<file path="src/rtl/crdma_mch_if.sv">
// Bus bundle for crdma_mch: command, address issue, per-channel read return
// and merged output stream, plus status flags.
interface crdma_mch_if #(
  parameter int AW  = 14,
  parameter int DW  = 8,
  parameter int DN  = 7,
  parameter int NCH = 4,
  parameter int CHW = 2
) ();
  localparam int BW  = DN * DW;
  localparam int CMW = 2 * AW + 21 + CHW;

  logic [CMW-1:0]    cmd_data;
  logic              cmd_valid;
  logic              cmd_ready;
  logic [AW-1:0]     addr;
  logic              addr_first;
  logic              addr_last;
  logic [NCH-1:0]    addr_valid;
  logic [NCH-1:0]    addr_ready;
  logic [NCH*BW-1:0] rd_data;
  logic [NCH-1:0]    rd_valid;
  logic [NCH-1:0]    rd_ready;
  logic [BW-1:0]     s_data;
  logic              s_first;
  logic              s_last;
  logic              s_valid;
  logic              s_ready;
  logic              busy;
  logic              done;

  modport slave (
    input  cmd_data, cmd_valid, addr_ready, rd_data, rd_valid, s_ready,
    output cmd_ready, addr, addr_first, addr_last, addr_valid, rd_ready,
           s_data, s_first, s_last, s_valid, busy, done
  );

  modport master (
    output cmd_data, cmd_valid, addr_ready, rd_data, rd_valid, s_ready,
    input  cmd_ready, addr, addr_first, addr_last, addr_valid, rd_ready,
           s_data, s_first, s_last, s_valid, busy, done
  );
endinterface

</file>
<file path="src/rtl/crdma_mch.sv">
// 2-D strided read address generator over NCH channels with an in-order
// tag FIFO that merges channel returns into one stream.
//   state | meaning
//   IDLE  | waiting for a command, cmd_ready=1
//   RUN   | issuing addresses of the latched command
module crdma_mch #(
  parameter int AW  = 14,
  parameter int DW  = 8,
  parameter int DN  = 7,
  parameter int NCH = 4,
  parameter int CHW = 2,
  parameter int TD  = 8,
  parameter int TDW = 3
) (
  input  logic       clk,
  input  logic       rst_n,
  crdma_mch_if.slave bus
);
  localparam int BW  = DN * DW;
  localparam int CMW = 2 * AW + 21 + CHW;
  localparam int TGW = CHW + 3;

  typedef enum logic {IDLE, RUN} state_t;

  state_t          state;
  logic            fin_r;
  logic [CHW-1:0]  ch_r;
  logic [AW-1:0]   d1_step_r;
  logic [7:0]      d1_size_r;
  logic [3:0]      d0_step_r;
  logic [7:0]      d0_size_r;
  logic [7:0]      i_r;
  logic [7:0]      j_r;
  logic [AW-1:0]   row_r;
  logic [AW-1:0]   addr_r;
  logic            done_r;

  logic [TGW-1:0]  tag_mem [TD];
  logic [TDW-1:0]  wr_ptr;
  logic [TDW-1:0]  rd_ptr;
  logic [TDW:0]    count;

  logic            full;
  logic            empty;
  logic            i_end;
  logic            at_first;
  logic            at_last;
  logic            push;
  logic            pop;
  logic [TGW-1:0]  head;
  logic [CHW-1:0]  head_ch;
  logic [NCH-1:0]  addr_valid_c;
  logic [NCH-1:0]  rd_ready_c;
  logic            s_valid_c;
  logic [BW-1:0]   s_data_c;
  logic [AW-1:0]   next_row;

  assign full     = (count == (TDW+1)'(TD));
  assign empty    = (count == '0);
  assign i_end    = (i_r == d0_size_r);
  assign at_first = (i_r == 8'd0) && (j_r == 8'd0);
  assign at_last  = i_end && (j_r == d1_size_r);
  assign next_row = row_r + d1_step_r;
  assign head     = tag_mem[rd_ptr];
  assign head_ch  = head[TGW-1:3];

  // A full FIFO refuses the push even when a pop lands in the same cycle.
  assign push = (state == RUN) && !full && bus.addr_ready[ch_r];
  assign pop  = s_valid_c && bus.s_ready;

  always_comb begin
    addr_valid_c = '0;
    rd_ready_c   = '0;
    s_valid_c    = 1'b0;
    s_data_c     = '0;
    for (int k = 0; k < NCH; k++) begin
      addr_valid_c[k] = (state == RUN) && !full && (ch_r == CHW'(k));
      if (head_ch == CHW'(k)) begin
        s_data_c      = bus.rd_data[k*BW +: BW];
        s_valid_c     = bus.rd_valid[k] && !empty;
        rd_ready_c[k] = bus.s_ready && !empty;
      end
    end
  end

  // Address walk is incremental: addr_r tracks row_r + i*d0_step.
  always_ff @(posedge clk) begin
    if (rst_n) begin
      state     <= IDLE;
      fin_r     <= 1'b0;
      ch_r      <= '0;
      d1_step_r <= '0;
      d1_size_r <= '0;
      d0_step_r <= '0;
      d0_size_r <= '0;
      i_r       <= '0;
      j_r       <= '0;
      row_r     <= '0;
      addr_r    <= '0;
    end else begin
      case (state)
        IDLE: begin
          if (bus.cmd_valid) begin
            fin_r     <= bus.cmd_data[CMW-1];
            ch_r      <= bus.cmd_data[2*AW+20 +: CHW];
            d1_step_r <= bus.cmd_data[AW+20 +: AW];
            d1_size_r <= bus.cmd_data[AW+12 +: 8];
            d0_step_r <= bus.cmd_data[AW+8 +: 4];
            d0_size_r <= bus.cmd_data[AW +: 8];
            row_r     <= bus.cmd_data[AW-1:0];
            addr_r    <= bus.cmd_data[AW-1:0];
            i_r       <= '0;
            j_r       <= '0;
            state     <= RUN;
          end
        end
        RUN: begin
          if (push) begin
            if (at_last) begin
              state <= IDLE;
            end else if (i_end) begin
              i_r    <= '0;
              j_r    <= j_r + 8'd1;
              row_r  <= next_row;
              addr_r <= next_row;
            end else begin
              i_r    <= i_r + 8'd1;
              addr_r <= addr_r + AW'(d0_step_r);
            end
          end
        end
        default: state <= IDLE;
      endcase
    end
  end

  always_ff @(posedge clk) begin
    if (rst_n) begin
      wr_ptr <= '0;
      rd_ptr <= '0;
      count  <= '0;
      done_r <= 1'b0;
    end else begin
      if (push) begin
        tag_mem[wr_ptr] <= {ch_r, at_first, at_last, fin_r && at_last};
        wr_ptr          <= wr_ptr + TDW'(1);
      end
      if (pop) begin
        rd_ptr <= rd_ptr + TDW'(1);
      end
      if (push && !pop) begin
        count <= count + (TDW+1)'(1);
      end else if (pop && !push) begin
        count <= count - (TDW+1)'(1);
      end
      done_r <= pop && head[0];
    end
  end

  assign bus.cmd_ready  = (state == IDLE);
  assign bus.addr       = addr_r;
  assign bus.addr_first = at_first;
  assign bus.addr_last  = at_last;
  assign bus.addr_valid = addr_valid_c;
  assign bus.rd_ready   = rd_ready_c;
  assign bus.s_data     = s_data_c;
  assign bus.s_first    = head[2];
  assign bus.s_last     = head[1];
  assign bus.s_valid    = s_valid_c;
  assign bus.busy       = (state == RUN) || !empty;
  assign bus.done       = done_r;
endmodule

</file>
<file path="src/flat_wrapper.sv">
// flat-port wrapper written by rule: the top's interface ports become plain ports
module crdma_mch_flat 
#(
  parameter int AW  = 14,
  parameter int DW  = 8,
  parameter int DN  = 7,
  parameter int NCH = 4,
  parameter int CHW = 2,
  parameter int TD  = 8,
  parameter int TDW = 3
)
  (clk, rst_n, bus_cmd_data, bus_cmd_valid, bus_addr_ready, bus_rd_data, bus_rd_valid, bus_s_ready, bus_cmd_ready, bus_addr, bus_addr_first, bus_addr_last, bus_addr_valid, bus_rd_ready, bus_s_data, bus_s_first, bus_s_last, bus_s_valid, bus_busy, bus_done);
  crdma_mch_if #(.AW(AW), .DW(DW), .DN(DN), .NCH(NCH), .CHW(CHW)) bus_i ();
  input  logic clk;
  input  logic rst_n;
  input wire logic [$bits(bus_i.cmd_data)-1:0] bus_cmd_data;
  input wire logic [$bits(bus_i.cmd_valid)-1:0] bus_cmd_valid;
  input wire logic [$bits(bus_i.addr_ready)-1:0] bus_addr_ready;
  input wire logic [$bits(bus_i.rd_data)-1:0] bus_rd_data;
  input wire logic [$bits(bus_i.rd_valid)-1:0] bus_rd_valid;
  input wire logic [$bits(bus_i.s_ready)-1:0] bus_s_ready;
  output wire logic [$bits(bus_i.cmd_ready)-1:0] bus_cmd_ready;
  output wire logic [$bits(bus_i.addr)-1:0] bus_addr;
  output wire logic [$bits(bus_i.addr_first)-1:0] bus_addr_first;
  output wire logic [$bits(bus_i.addr_last)-1:0] bus_addr_last;
  output wire logic [$bits(bus_i.addr_valid)-1:0] bus_addr_valid;
  output wire logic [$bits(bus_i.rd_ready)-1:0] bus_rd_ready;
  output wire logic [$bits(bus_i.s_data)-1:0] bus_s_data;
  output wire logic [$bits(bus_i.s_first)-1:0] bus_s_first;
  output wire logic [$bits(bus_i.s_last)-1:0] bus_s_last;
  output wire logic [$bits(bus_i.s_valid)-1:0] bus_s_valid;
  output wire logic [$bits(bus_i.busy)-1:0] bus_busy;
  output wire logic [$bits(bus_i.done)-1:0] bus_done;
  assign bus_i.cmd_data = bus_cmd_data;
  assign bus_i.cmd_valid = bus_cmd_valid;
  assign bus_i.addr_ready = bus_addr_ready;
  assign bus_i.rd_data = bus_rd_data;
  assign bus_i.rd_valid = bus_rd_valid;
  assign bus_i.s_ready = bus_s_ready;
  assign bus_cmd_ready = bus_i.cmd_ready;
  assign bus_addr = bus_i.addr;
  assign bus_addr_first = bus_i.addr_first;
  assign bus_addr_last = bus_i.addr_last;
  assign bus_addr_valid = bus_i.addr_valid;
  assign bus_rd_ready = bus_i.rd_ready;
  assign bus_s_data = bus_i.s_data;
  assign bus_s_first = bus_i.s_first;
  assign bus_s_last = bus_i.s_last;
  assign bus_s_valid = bus_i.s_valid;
  assign bus_busy = bus_i.busy;
  assign bus_done = bus_i.done;
  crdma_mch #(.AW(AW), .DW(DW), .DN(DN), .NCH(NCH), .CHW(CHW), .TD(TD), .TDW(TDW)) u_core (.clk(clk), .rst_n(rst_n), .bus(bus_i));
endmodule
</file>
<file path="config.mk">
export PLATFORM = asap7
export DESIGN_NAME = crdma_mch_flat
export DESIGN_NICKNAME = d
export VERILOG_FILES = /design/src/rtl/crdma_mch_if.sv /design/src/rtl/crdma_mch.sv /design/src/flat_wrapper.sv
export SDC_FILE = /design/constraint.sdc
export NUM_CORES = 1
export LEC_CHECK = 0
export ABC_AREA = 1
export BUFFER_PORTS_ARGS = -buffer_cell BUFx3_ASAP7_75t_R
export CORE_ASPECT_RATIO = 1.1
export CORE_UTILIZATION = 33
export CORNER = TC
export CTS_BUF_LIST = BUFx4_ASAP7_75t_R BUFx8_ASAP7_75t_R
export CTS_CLUSTER_DIAMETER = 40
export DETAILED_ROUTE_END_ITERATION = 8
export MAX_ROUTING_LAYER = M5
export PLACE_DENSITY_LB_ADDON = 0.05
export SLEW_MARGIN = 10
export SYNTH_ARGS = -nofsm -noshare
export SYNTH_HDL_FRONTEND = slang
export SYNTH_SLANG_ARGS = --single-unit
</file>
<file path="constraint.sdc">
# times in ps, capacitances in fF
create_clock -name clk -period 520 [get_ports clk]
set_input_delay 52 -clock clk [delete_from_list [all_inputs] [get_ports clk]]
set_output_delay 52 -clock clk [all_outputs]
set_load 2 [all_outputs]
</file>
== Word level (Yosys, flattened, before mapping) ==
Memory sizes are Yosys's and may differ from the RTL's. A register that Yosys moved wholly into a read port is not among the register bits.
Index checks and enable logic that the tools add are counted.

* $add $sub $neg: 8
* $lt $le $gt $ge: 1
* Equality and inequality tests: 13
* Mux-type cells: 43
* Bitwise logic cells: 1
* Reductions and logical operators: 32

{| class="wikitable"
|+ Operator list
! operator !! count
|-
| two-way mux 56 bit || 4
|-
| two-way mux 14 bit || 7
|-
| two-way mux 8 bit || 7
|-
| one-hot mux 14 bit (2 select lines) || 2
|-
| one-hot mux 8 bit (2 select lines) || 2
|-
| logical AND 1 bit || 18
|-
| adder 8 x 1 -> 8 bit (second input constant) || 2
|-
| equality test 8 bit || 2
|-
| logical NOT 8 bit || 2
|-
| two-way mux 1 bit || 15
|-
| adder 14 bit || 1
|-
| adder 14 x 4 -> 14 bit || 1
|-
| equality test 2 bit (second input constant) || 4
|-
| two-way mux 4 bit || 2
|-
| != test 2 bit (second input constant) || 4
|-
| adder 3 x 1 -> 3 bit (second input constant) || 2
|-
| two-way mux 3 bit || 2
|-
| adder 4 x 1 -> 4 bit (second input constant) || 1
|-
| equality test 2 x 1 -> 1 bit (second input constant) || 2
|-
| equality test 4 bit (second input constant) || 1
|-
| logical NOT 1 bit || 4
|-
| logical NOT 2 bit || 2
|-
| logical NOT 4 bit || 1
|-
| AND reduction 4 bit || 1
|-
| other kinds (9) || 9
|}

* Register bits after elaboration: 93
* RAM bits: 40
* Bits of input ports: 287
* Output and inout bits: 86
* Word-level logic and storage cells: 114
* Memories kept: 1

{| class="wikitable"
|+ Memory list
! name !! depth !! width !! rd ports !! clocked after memory_dff !! write ports !! RTL line !! text
|-
| u_core.tag_mem || 8 || 5 || 1 || 1 || 1 || crdma_mch.sv:38 || <nowiki>logic [TGW-1:0] tag_mem [TD];</nowiki>
|}

== Logic depth before layout (Yosys ltp) ==
Gate-level depths: netlist of the first run.

* Word-level depth: 11
* Mapped depth: 17
* Gate-level depth less buffers: 15

== Worst setup path before layout of the first run ==
Ideal clock, no wire load.

* Path kind: reg-to-reg
* Start point: register with a tool-made name
* End point: register u_core.count[3]
* Library setup time: 20.3 ps
* Arrival: 400.3 ps
* Required time: 499.7 ps
* Slack: 99.4 ps
* Stages on the path, launching flop included: 17
* Buffers on the path: 2
* Clock period less this slack: 420.6 ps
* Cells stage by stage: DFFHQNx1 -> BUFx12f -> INVx6 -> BUFx12f -> NAND2x2 -> NAND2x1 -> AOI21x1 -> NOR2x2 -> NAND3x2 -> AOI21x1 -> OAI21x1 -> FAx1 -> AND2x2 -> NAND3x1 -> NAND2x1 -> AND2x4 -> NOR2x2

{| class="wikitable"
|+ RTL lines
! item !! RTL line !! text
|-
| end signal: assignment || crdma_mch.sv:152 || <nowiki>count <= count + (TDW+1)'(1);</nowiki>
|-
| end signal: assignment || crdma_mch.sv:154 || <nowiki>count <= count - (TDW+1)'(1);</nowiki>
|-
| end: declaration || crdma_mch.sv:41 || <nowiki>logic [TDW:0] count;</nowiki>
|}

==> summary.txt, run 1 <==
Critical path
  – CP arrival: 460 ps
  – Setup crit start kind: register
  – Reg-to-Reg End: u_core.count[3]
  – WP data required: 468 ps
  – Critical path peak fanout: 56
  – R2r setup slk: 48 ps
  – CP Capture Type: output port
  – R2R depth: 15
  – Crit path kind: reg2out

Placed design
  – Placer Congestion: 0.659
  – Port buffer count: 372
  – Dpl hpwl: 3240 um
  – Pre-CTS WS: 44.0 ps
  – Placed Area: 167 sq um

Clocking
  – Clock Latency Late Sink: 83 ps
  – Worst-path clk slew: 19 ps
  – CTS tree: built
  – H-tree Lvls: 4
  – Total CTS buffers: 17
  – CTS Sinks: 136
  – CTS root buf: BUFx4
  – Clock Tree Buf Depth: 2

STA
  – Worst Tran Pin Value: 162 ps
  – Hold WS: about 7.4 ps
  – Setup WS post-layout: 8.11 ps
  – Final Hold Vio Count: 0
  – RSZ-0062 raised after global routing: yes
  – Peak Freq: 1.95 GHz
  – Final setup vio count: 0
  – Slew HR: 49.3%
  – Minimum clock period: 512 ps
  – Period utilization: a little over nine tenths
  – Worst Clk Skew: 6.23 ps
  – Fin. max-slew vios: 0

Min path
  – WHS Endpoint: u_core.d1_step_r[5]
  – Hold path startpoint: bus_cmd_data[39]
  – Hold Path Depth: 4
  – Hold Crit Class: in2reg

Floorplanning
  – Die ar.: just under 500 sq um
  – Die Ht: 23.2 um
  – DIE WIDTH: approximately 21 um
  – Core area: 404 sq um
  – Initial Util: 33.3%
  – Std-Cell Rows: just under 80
  – # IOs: 373

Global route
  – GRT Residual Overflow: 0
  – Vias in the first global route: approximately 11000
  – Global-route wire length before repair: 6200 um
  – Gr usage total: 13.3%
  – Largest net degree at the start of global routing: 57

Outcome
  – Status: completed

Layout
  – Antenna cell count: 0
  – Area Overhead vs Synth: 30.8%
  – Filler cells: about 2100
  – Nets: 1760
  – Post-layout instance area: 176 sq um
  – Share of layout cells above drive strength 1: 45.9%

Routing
  – Vias: 11500
  – Wire per inst: approximately 2.6 um
  – WL final: ~4200 um
  – DRC viols: 0
  – Pre-Repair DR Iteration Count: 4
  – Final ANT Viol Nets: 0
  – Vias per std cell: about 7
  – Initial drt markers: between 200 and 250

Synthesis
  – Sequential fraction of the synthesis area: 29.5%
  – Syn Area/Cell: 0.124 sq um
  – Syn Inst Count: 1080
  – Ys Warns: 1
  – Syn Std Cell Area: 134 sq um
  – Post-synthesis register bit count: 136
  – Net Count, Synth: around 1400
  – Synth cell types: 41

Pwr
  – Leak: 159 nW
  – Peak supply drop: 5.02 mV
  – Pwr/cell area: 11100 nW/um^2
  – Total power: 1.95 mW

Run
  – # Max-Cap Violations: 0
sequential cells by signal (all words and copies together), names as in the netlist, named ones only:
register,count
u_core.bus.addr,14
u_core.d0_size_r,8
u_core.wr_ptr,3
u_core.state,1
u_core.i_r,8
u_core.fin_r,1
u_core.rd_ptr,3
u_core.count,4
u_core.d0_step_r,4
u_core.d1_step_r,14
u_core.d1_size_r,8
u_core.ch_r,2
u_core.tag_mem,40
u_core.bus.done,1
u_core.row_r,14
u_core.j_r,8
layout by cell type (no fill, tap or decap), types with 31 or more instances in the layout:
cell type / n
BUFx3: 394
AOI21x1: 50
OAI21x1: 40
AND2x2: 39
INVx1: 96
DFFHQNx1: 134
AO22x1: 55
AND3x1: 31
NAND2x1: 106
AO221x1: 56
OA21x2: 54
BUFx2: 37
OA211x2: 33
NOR2x1: 91
AO21x1: 87
repair_timing:
item                       CTS  global route
setup buffers                1            11
setup endpoints to repair   56            51
gates cloned                 0             3
hold endpoints to repair    37             0
hold buffers                37             0
pin swaps                    0             9
resized for setup            9            12
cell families after synthesis:
group	Yosys count	synth area share [%]
compound gates	390	33.5
xor+xnor	40	4.77
fa+ha+maj	8	1.11
buf+inv	178	8.20
flops	136	29.5
simple gates	328	22.9
area by class of cell:
class                           instances  area, sq um  area share, %
Tap cell                              156         4.55           2.59
Timing Repair Buffer                  438         38.2           21.8
Clock inverter                         14         1.43          0.813
Inverter                              107         4.91           2.79
Sequential cell                       136         39.7           22.6
Multi-Input combinational cell        766         83.8           47.7
Timing Repair inverter                  1       0.0875         0.0498
Clock buffer                           18         3.08           1.75
power breakdown:
group          switching (mW)  internal, mW  leakage [nW]
clock network           0.135         0.126          5.58
registers              0.0384         0.373          30.3
logic                   0.631         0.641           123
metal layers:
metal,vias up,routed length [um],global-route usage (%)
M1,4527,-,-
M2,6124,1640,21.7
M3,659,2050,20.9
M4,199,351,3.42
M5,0,197,3.59
M6,0,0,-
M7,-,0,-
synth_stat cells:
| cell type | count | area, sq um |
|---|---|---|
| AND2x2 | 39 | 3.41 |
| AND2x4 | 1 | 0.146 |
| AND3x1 | 31 | 2.71 |
| AND4x1 | 10 | 1.02 |
| AND5x1 | 1 | 0.117 |
| AO21x1 | 87 | 7.61 |
| AO221x1 | 56 | 8.16 |
| AO22x1 | 58 | 7.61 |
| AO32x1 | 3 | 0.350 |
| AOI211x1 | 4 | 0.700 |
| AOI21x1 | 50 | 5.83 |
| AOI221x1 | 1 | 0.204 |
| AOI22x1 | 2 | 0.292 |
| BUFx12f | 3 | 0.787 |
| BUFx2 | 54 | 3.94 |
| BUFx3 | 10 | 0.875 |
| BUFx4f | 1 | 0.117 |
| BUFx6f | 3 | 0.437 |
| DFFHQNx1 | 136 | 39.7 |
| FAx1 | 6 | 1.22 |
| INVx1 | 99 | 4.33 |
| INVx2 | 6 | 0.350 |
| INVx3 | 1 | 0.0729 |
| INVx6 | 1 | 0.117 |
| MAJx2 | 2 | 0.262 |
| NAND2x1 | 107 | 9.36 |
| NAND2x2 | 8 | 1.17 |
| NAND3x1 | 4 | 0.642 |
| NAND3x2 | 2 | 0.583 |
| NOR2x1 | 91 | 7.96 |
| NOR2x2 | 6 | 0.875 |
| NOR3x1 | 4 | 0.642 |
| OA211x2 | 33 | 3.85 |
| OA21x2 | 54 | 5.51 |
| OAI21x1 | 40 | 4.67 |
| OAI22x1 | 2 | 0.292 |
| OR2x2 | 6 | 0.525 |
| OR3x1 | 17 | 1.49 |
| OR4x1 | 1 | 0.102 |
| XNOR2x2 | 23 | 3.69 |
| XOR2x2 | 17 | 2.73 |
critical path, cell delays in order, from the launching register on:
cell      delay, ps
DFFHQNx2         83
BUFx12f          30
NOR2x1           15
INVx1            12
AOI21x1          14
OAI21x1          16
NAND2x2          26
NOR2x1           18
BUFx6f           29
AO22x2           50
AO221x1          32
BUFx3            21
how the worst max path moves through the flow:
stage | startpoint | to | cells past startpoint
after floorplan | register | u_core.count[3] | 16
after global placement | register | u_core.count[3] | 15
after detailed placement | register | u_core.count[3] | 15
after CTS | register | bus_s_data[26] | 10
after global routing | register | bus_s_data[26] | 11
final | register | bus_s_data[45] | 11
through the flow:
| stage | TNS (ps) | util (%) | cells |
|---|---|---|---|
| global route | -3.46 | 43.6 | 1636 |
| CTS | 0 | 43.2 | 1622 |
| detailed placement | 0 | 41.3 | 1552 |
| finish | 0 | 43.6 | 1636 |
| global placement | 0 | 41.3 | 1552 |
| floorplan | 0 | - | 1080 |
Note: power is estimated with default switching activity, not from simulation.
==> run 2: changes to the inputs <==
--- a/config.mk
+++ b/config.mk
@@ -5,7 +5,7 @@
 export SDC_FILE = /design/constraint.sdc
 export NUM_CORES = 1
 export LEC_CHECK = 0
-export ABC_AREA = 1
+export ABC_AREA = 0
 export BUFFER_PORTS_ARGS = -buffer_cell BUFx3_ASAP7_75t_R
 export CORE_ASPECT_RATIO = 1.1
 export CORE_UTILIZATION = 33
==> run 2 against run 1 <==
Sequential share of layout area is 0.70 points lower. Critical path type is now reg2reg. Clock skew increased by 2.7 ps. Setup slack better by 7.5 ps. Largest cell class unchanged. Non-clock buffer count fell by 37. First-iteration DRC count up 62%. Global-route usage increased by 0.23 points.
==> summary.txt, run 2 <==
Global route
  – Largest net degree at the start of global routing: 115 (+100%)
  – Global-route wire length before repair: 6760 um (+9.0%)
  – GRT Residual Overflow: 0 (unchanged)
  – Vias in the first global route: 11500 (+7.7%)
  – Gr usage total: 13.5% (+0.23 points)

Placed design
  – Pre-CTS WS: 23.0 ps (-20.9 ps)
  – Placer Congestion: 0.641 (-2.8%)
  – Placed Area: 176 sq um (+5.4%)
  – Dpl hpwl: 3570 um (+10%)
  – Port buffer count: 372 (unchanged)

Routing
  – Pre-Repair DR Iteration Count: 4 (unchanged)
  – Initial drt markers: 393 (+62%)
  – Vias: 12600 (+9.5%)
  – DRC viols: 0 (unchanged)
  – WL final: 4660 um (+9.9%)
  – Vias per std cell: 7.49 (+6.5%)
  – Final ANT Viol Nets: 0 (unchanged)
  – Wire per inst: 2.77 um (+6.9%)

Layout
  – Antenna cell count: 0 (unchanged)
  – Largest register FFs: 40 (unchanged)
  – Biggest register: u_core.tag_mem
  – Most frequent cells in the layout: 394 x BUFx3, 142 x AND3x1, 136 x DFFHQNx1
  – Most common cell after layout, fill and taps aside: BUFx3
  – Area Overhead vs Synth: 26.2%
  – Post-layout instance area: 181 sq um (+3.1%)
  – Nets: 1802 (+2.4%)
  – Share of layout cells above drive strength 1: 47.9% (+2.0 points)

Pwr
  – Internal power: 1.24 mW (+8.7%)
  – Clock network fraction of design power: 14.0% (+0.6 points)
  – Logic pwr share: 65.7% (+0.3 points)
  – Peak supply drop: 5.12 mV (+2.0%)
  – Switching power: 786 uW (-2.2%)
  – Sw Share: 38.8% (-2.5 points)
  – Pwr/cell area: 11200 nW/um^2 (+1.0%)
  – Leak: 162 nW (+1.7%)
  – Sequential share of power: 20.3% (-0.9 points)

STA
  – Slew HR: 43.1% (-6.3 points)
  – RSZ-0062 raised after global routing: no
  – Fin. max-slew vios: 0 (unchanged)
  – Worst Tran Pin Value: 182 ps (+20.0 ps)
  – Period utilization: 97.0% (-1.4 points)
  – Fin Setup TNS: 0 ps (unchanged)
  – Worst Clk Skew: 8.97 ps (+2.74 ps)
  – Setup WS post-layout: 15.6 ps (+7.50 ps)
  – Final Hold Vio Count: 0 (unchanged)
  – Peak Freq: 1.98 GHz (+1.5%)
  – Hold WS: 15.1 ps (+7.70 ps)
  – Minimum clock period: 504 ps (-7.50 ps)
  – Final setup vio count: 0 (unchanged)

Synthesis
  – Most frequent cell after synthesis: AND3x1
  – Post-synthesis register bit count: 136 (unchanged)
  – Synth top area share: 27.6% (-1.9 points)
  – Syn Std Cell Area: 144 sq um (+6.9%)
  – Sequential fraction of the synthesis area: 27.6% (-1.9 points)
  – Syn Area/Cell: 0.121 sq um (-3.1%)
  – Synth area leaders: DFFHQNx1 28%, AND3x1 8.6%, OA21x2 7.7%
  – Syn Inst Count: 1191 (+10%)
  – Most used DFF post-synth: DFFHQNx1
  – Ys Warns: 1 (unchanged)
  – Net Count, Synth: 1484 (+8.1%)
  – Leading area contributor after synthesis: DFFHQNx1
  – Async set or reset register ratio after synthesis: 0% (unchanged)
  – Post-synth top cells: 142 x AND3x1, 136 x DFFHQNx1, 108 x OA21x2, 104 x AO21x1, 101 x NAND2x1
  – Synth cell types: 46 (+12%)

Critical path
  – Worst r2r src: u_core.d1_step_r[1]
  – Reg-to-Reg End: u_core.bus.addr[12]
  – R2r setup slk: 16 ps (-33 ps)
  – CP Capture Type: register
  – Crit path kind: reg2reg
  – CP Capture Point: u_core.bus.addr[12]
  – CP arrival: 561 ps (+101 ps)
  – Critical path peak fanout: 5 (-91%)
  – Setup crit start kind: register
  – CP startpoint: u_core.d1_step_r[1]
  – WP data required: 577 ps (+109 ps)
  – R2R depth: 13 (-2)

Clocking
  – Clock Latency Late Sink: 68 ps (-15 ps)
  – CTS tree: built
  – CTS root buf: BUFx8
  – Total CTS buffers: 17 (unchanged)
  – Hold_buf cts: 0 (-100%)
  – Clock Tree Buf Depth: 2 (unchanged)
  – H-tree Lvls: 4 (unchanged)
  – Worst-path clk slew: 17 ps (-2 ps)
  – CTS Sinks: 136 (unchanged)

Floorplanning
  – # IOs: 373 (unchanged)
  – Std-Cell Rows: 80 (+2.6%)
  – Die Ht: 23.9 um (+3.1%)
  – DIE WIDTH: 21.9 um (+3.1%)
  – Core area: 428 sq um (+6.0%)
  – Initial Util: 33.6% (+0.27 points)
  – Die ar.: 523 sq um (+6.3%)

Min path
  – Hold Crit Class: in2reg

Outcome
  – Status: completed

Run
  – # Max-Cap Violations: 0 (unchanged)
==> run 2: cell count changes after synthesis, moves of 15 or more <==
cell / delta
AO21x1: +17
OR2x2: +15
AO22x1: -55
BUFx2: +41
NOR2x1: -55
OAI21x1: -27
OR3x1: +23
INVx1: -17
AND2x2: -19
AND3x1: +111
OA21x2: +54
AOI21x1: -27
OA211x2: +36
==> run 2: timing repair <==
action                                  in CTS  in global routing
gates cloned                                 0                  0
setup buffers                                0                  3
endpoints found under the setup margin       1                 26
resized for setup                            1                  2
pin swaps                                    0                  2
==> run 2: worst max-delay path, stage by stage, from the launching register on <==
cell and delay [ps]:
DFFHQNx1 67, OA211x2 50, OR5x1 63, AND3x1 29
AOI21x1 19, FAx1 28, MAJx2 36, MAJx2 31
MAJx2 29, MAJx2 28, XNOR2x2 29, OA211x2 26
NOR2x1 12, OA211x2 48
==> run 2: stage by stage <==
step	util [%]	instances	total power, mW
final	42.4	1682	2.03
after global routing	42.4	1682	2.10
after CTS	42.3	1679	2.04
after detailed placement	41.1	1647	1.75
after global placement	41.1	1647	1.76
after floorplan	-	1191	1.39
==> run 2: cell families after synthesis <==
logic type / synth area share, %
simple gates: 25.3
compound gates: 32.2
buf+inv: 8.02
xor+xnor: 5.15
fa+ha+maj: 1.77
flops: 27.6
==> run 2: area by class of cell <==
class / count / area [sq um]
inverter: 84 / 3.73
clock inverter: 11 / 1.47
tap: 160 / 4.67
clock buffer: 21 / 3.67
sequential: 136 / 39.7
multi-input combinational: 869 / 92.5
fill: 2227 / 247
timing repair buffer: 401 / 35.6
==> run 2: worst min path at each step <==
stage                                      to               start  cells after the start  slack [ps]
after global routing      u_core.d1_size_r[7]    bus_cmd_data[33]                      2          11
after detailed placement   u_core.bus.addr[1]  u_core.bus.addr[1]                      1          58
after global placement     u_core.bus.addr[1]  u_core.bus.addr[1]                      1          58
final                     u_core.d1_size_r[1]    bus_cmd_data[27]                      2          15
after CTS                 u_core.d1_step_r[6]    bus_cmd_data[40]                      2          12
after floorplan            u_core.bus.addr[1]  u_core.bus.addr[1]                      1          56
==> run 2: metal layers <==
layer  wire length (um)  vias up  track usage (%)  share of wire, %
M7                    0        -                -                 0
M6                    0        0                -                 0
M5                  406        0             4.76               8.7
M4                  381      293             3.52               8.2
M3                 2110      737             20.1                45
M2                 1770     6650             22.5                38
M1                    -     4918                -                 -
==> run 2: power by group through the flow <==
stage	combinational [mW]	sequential, mW	clock (mW)
6_report	1.33	0.411	0.283
5_1_grt	1.39	0.414	0.297
4_1_cts	1.34	0.412	0.288
3_5_place_dp	1.33	0.422	0
3_3_place_gp	1.33	0.423	0
2_1_floorplan	0.974	0.415	0
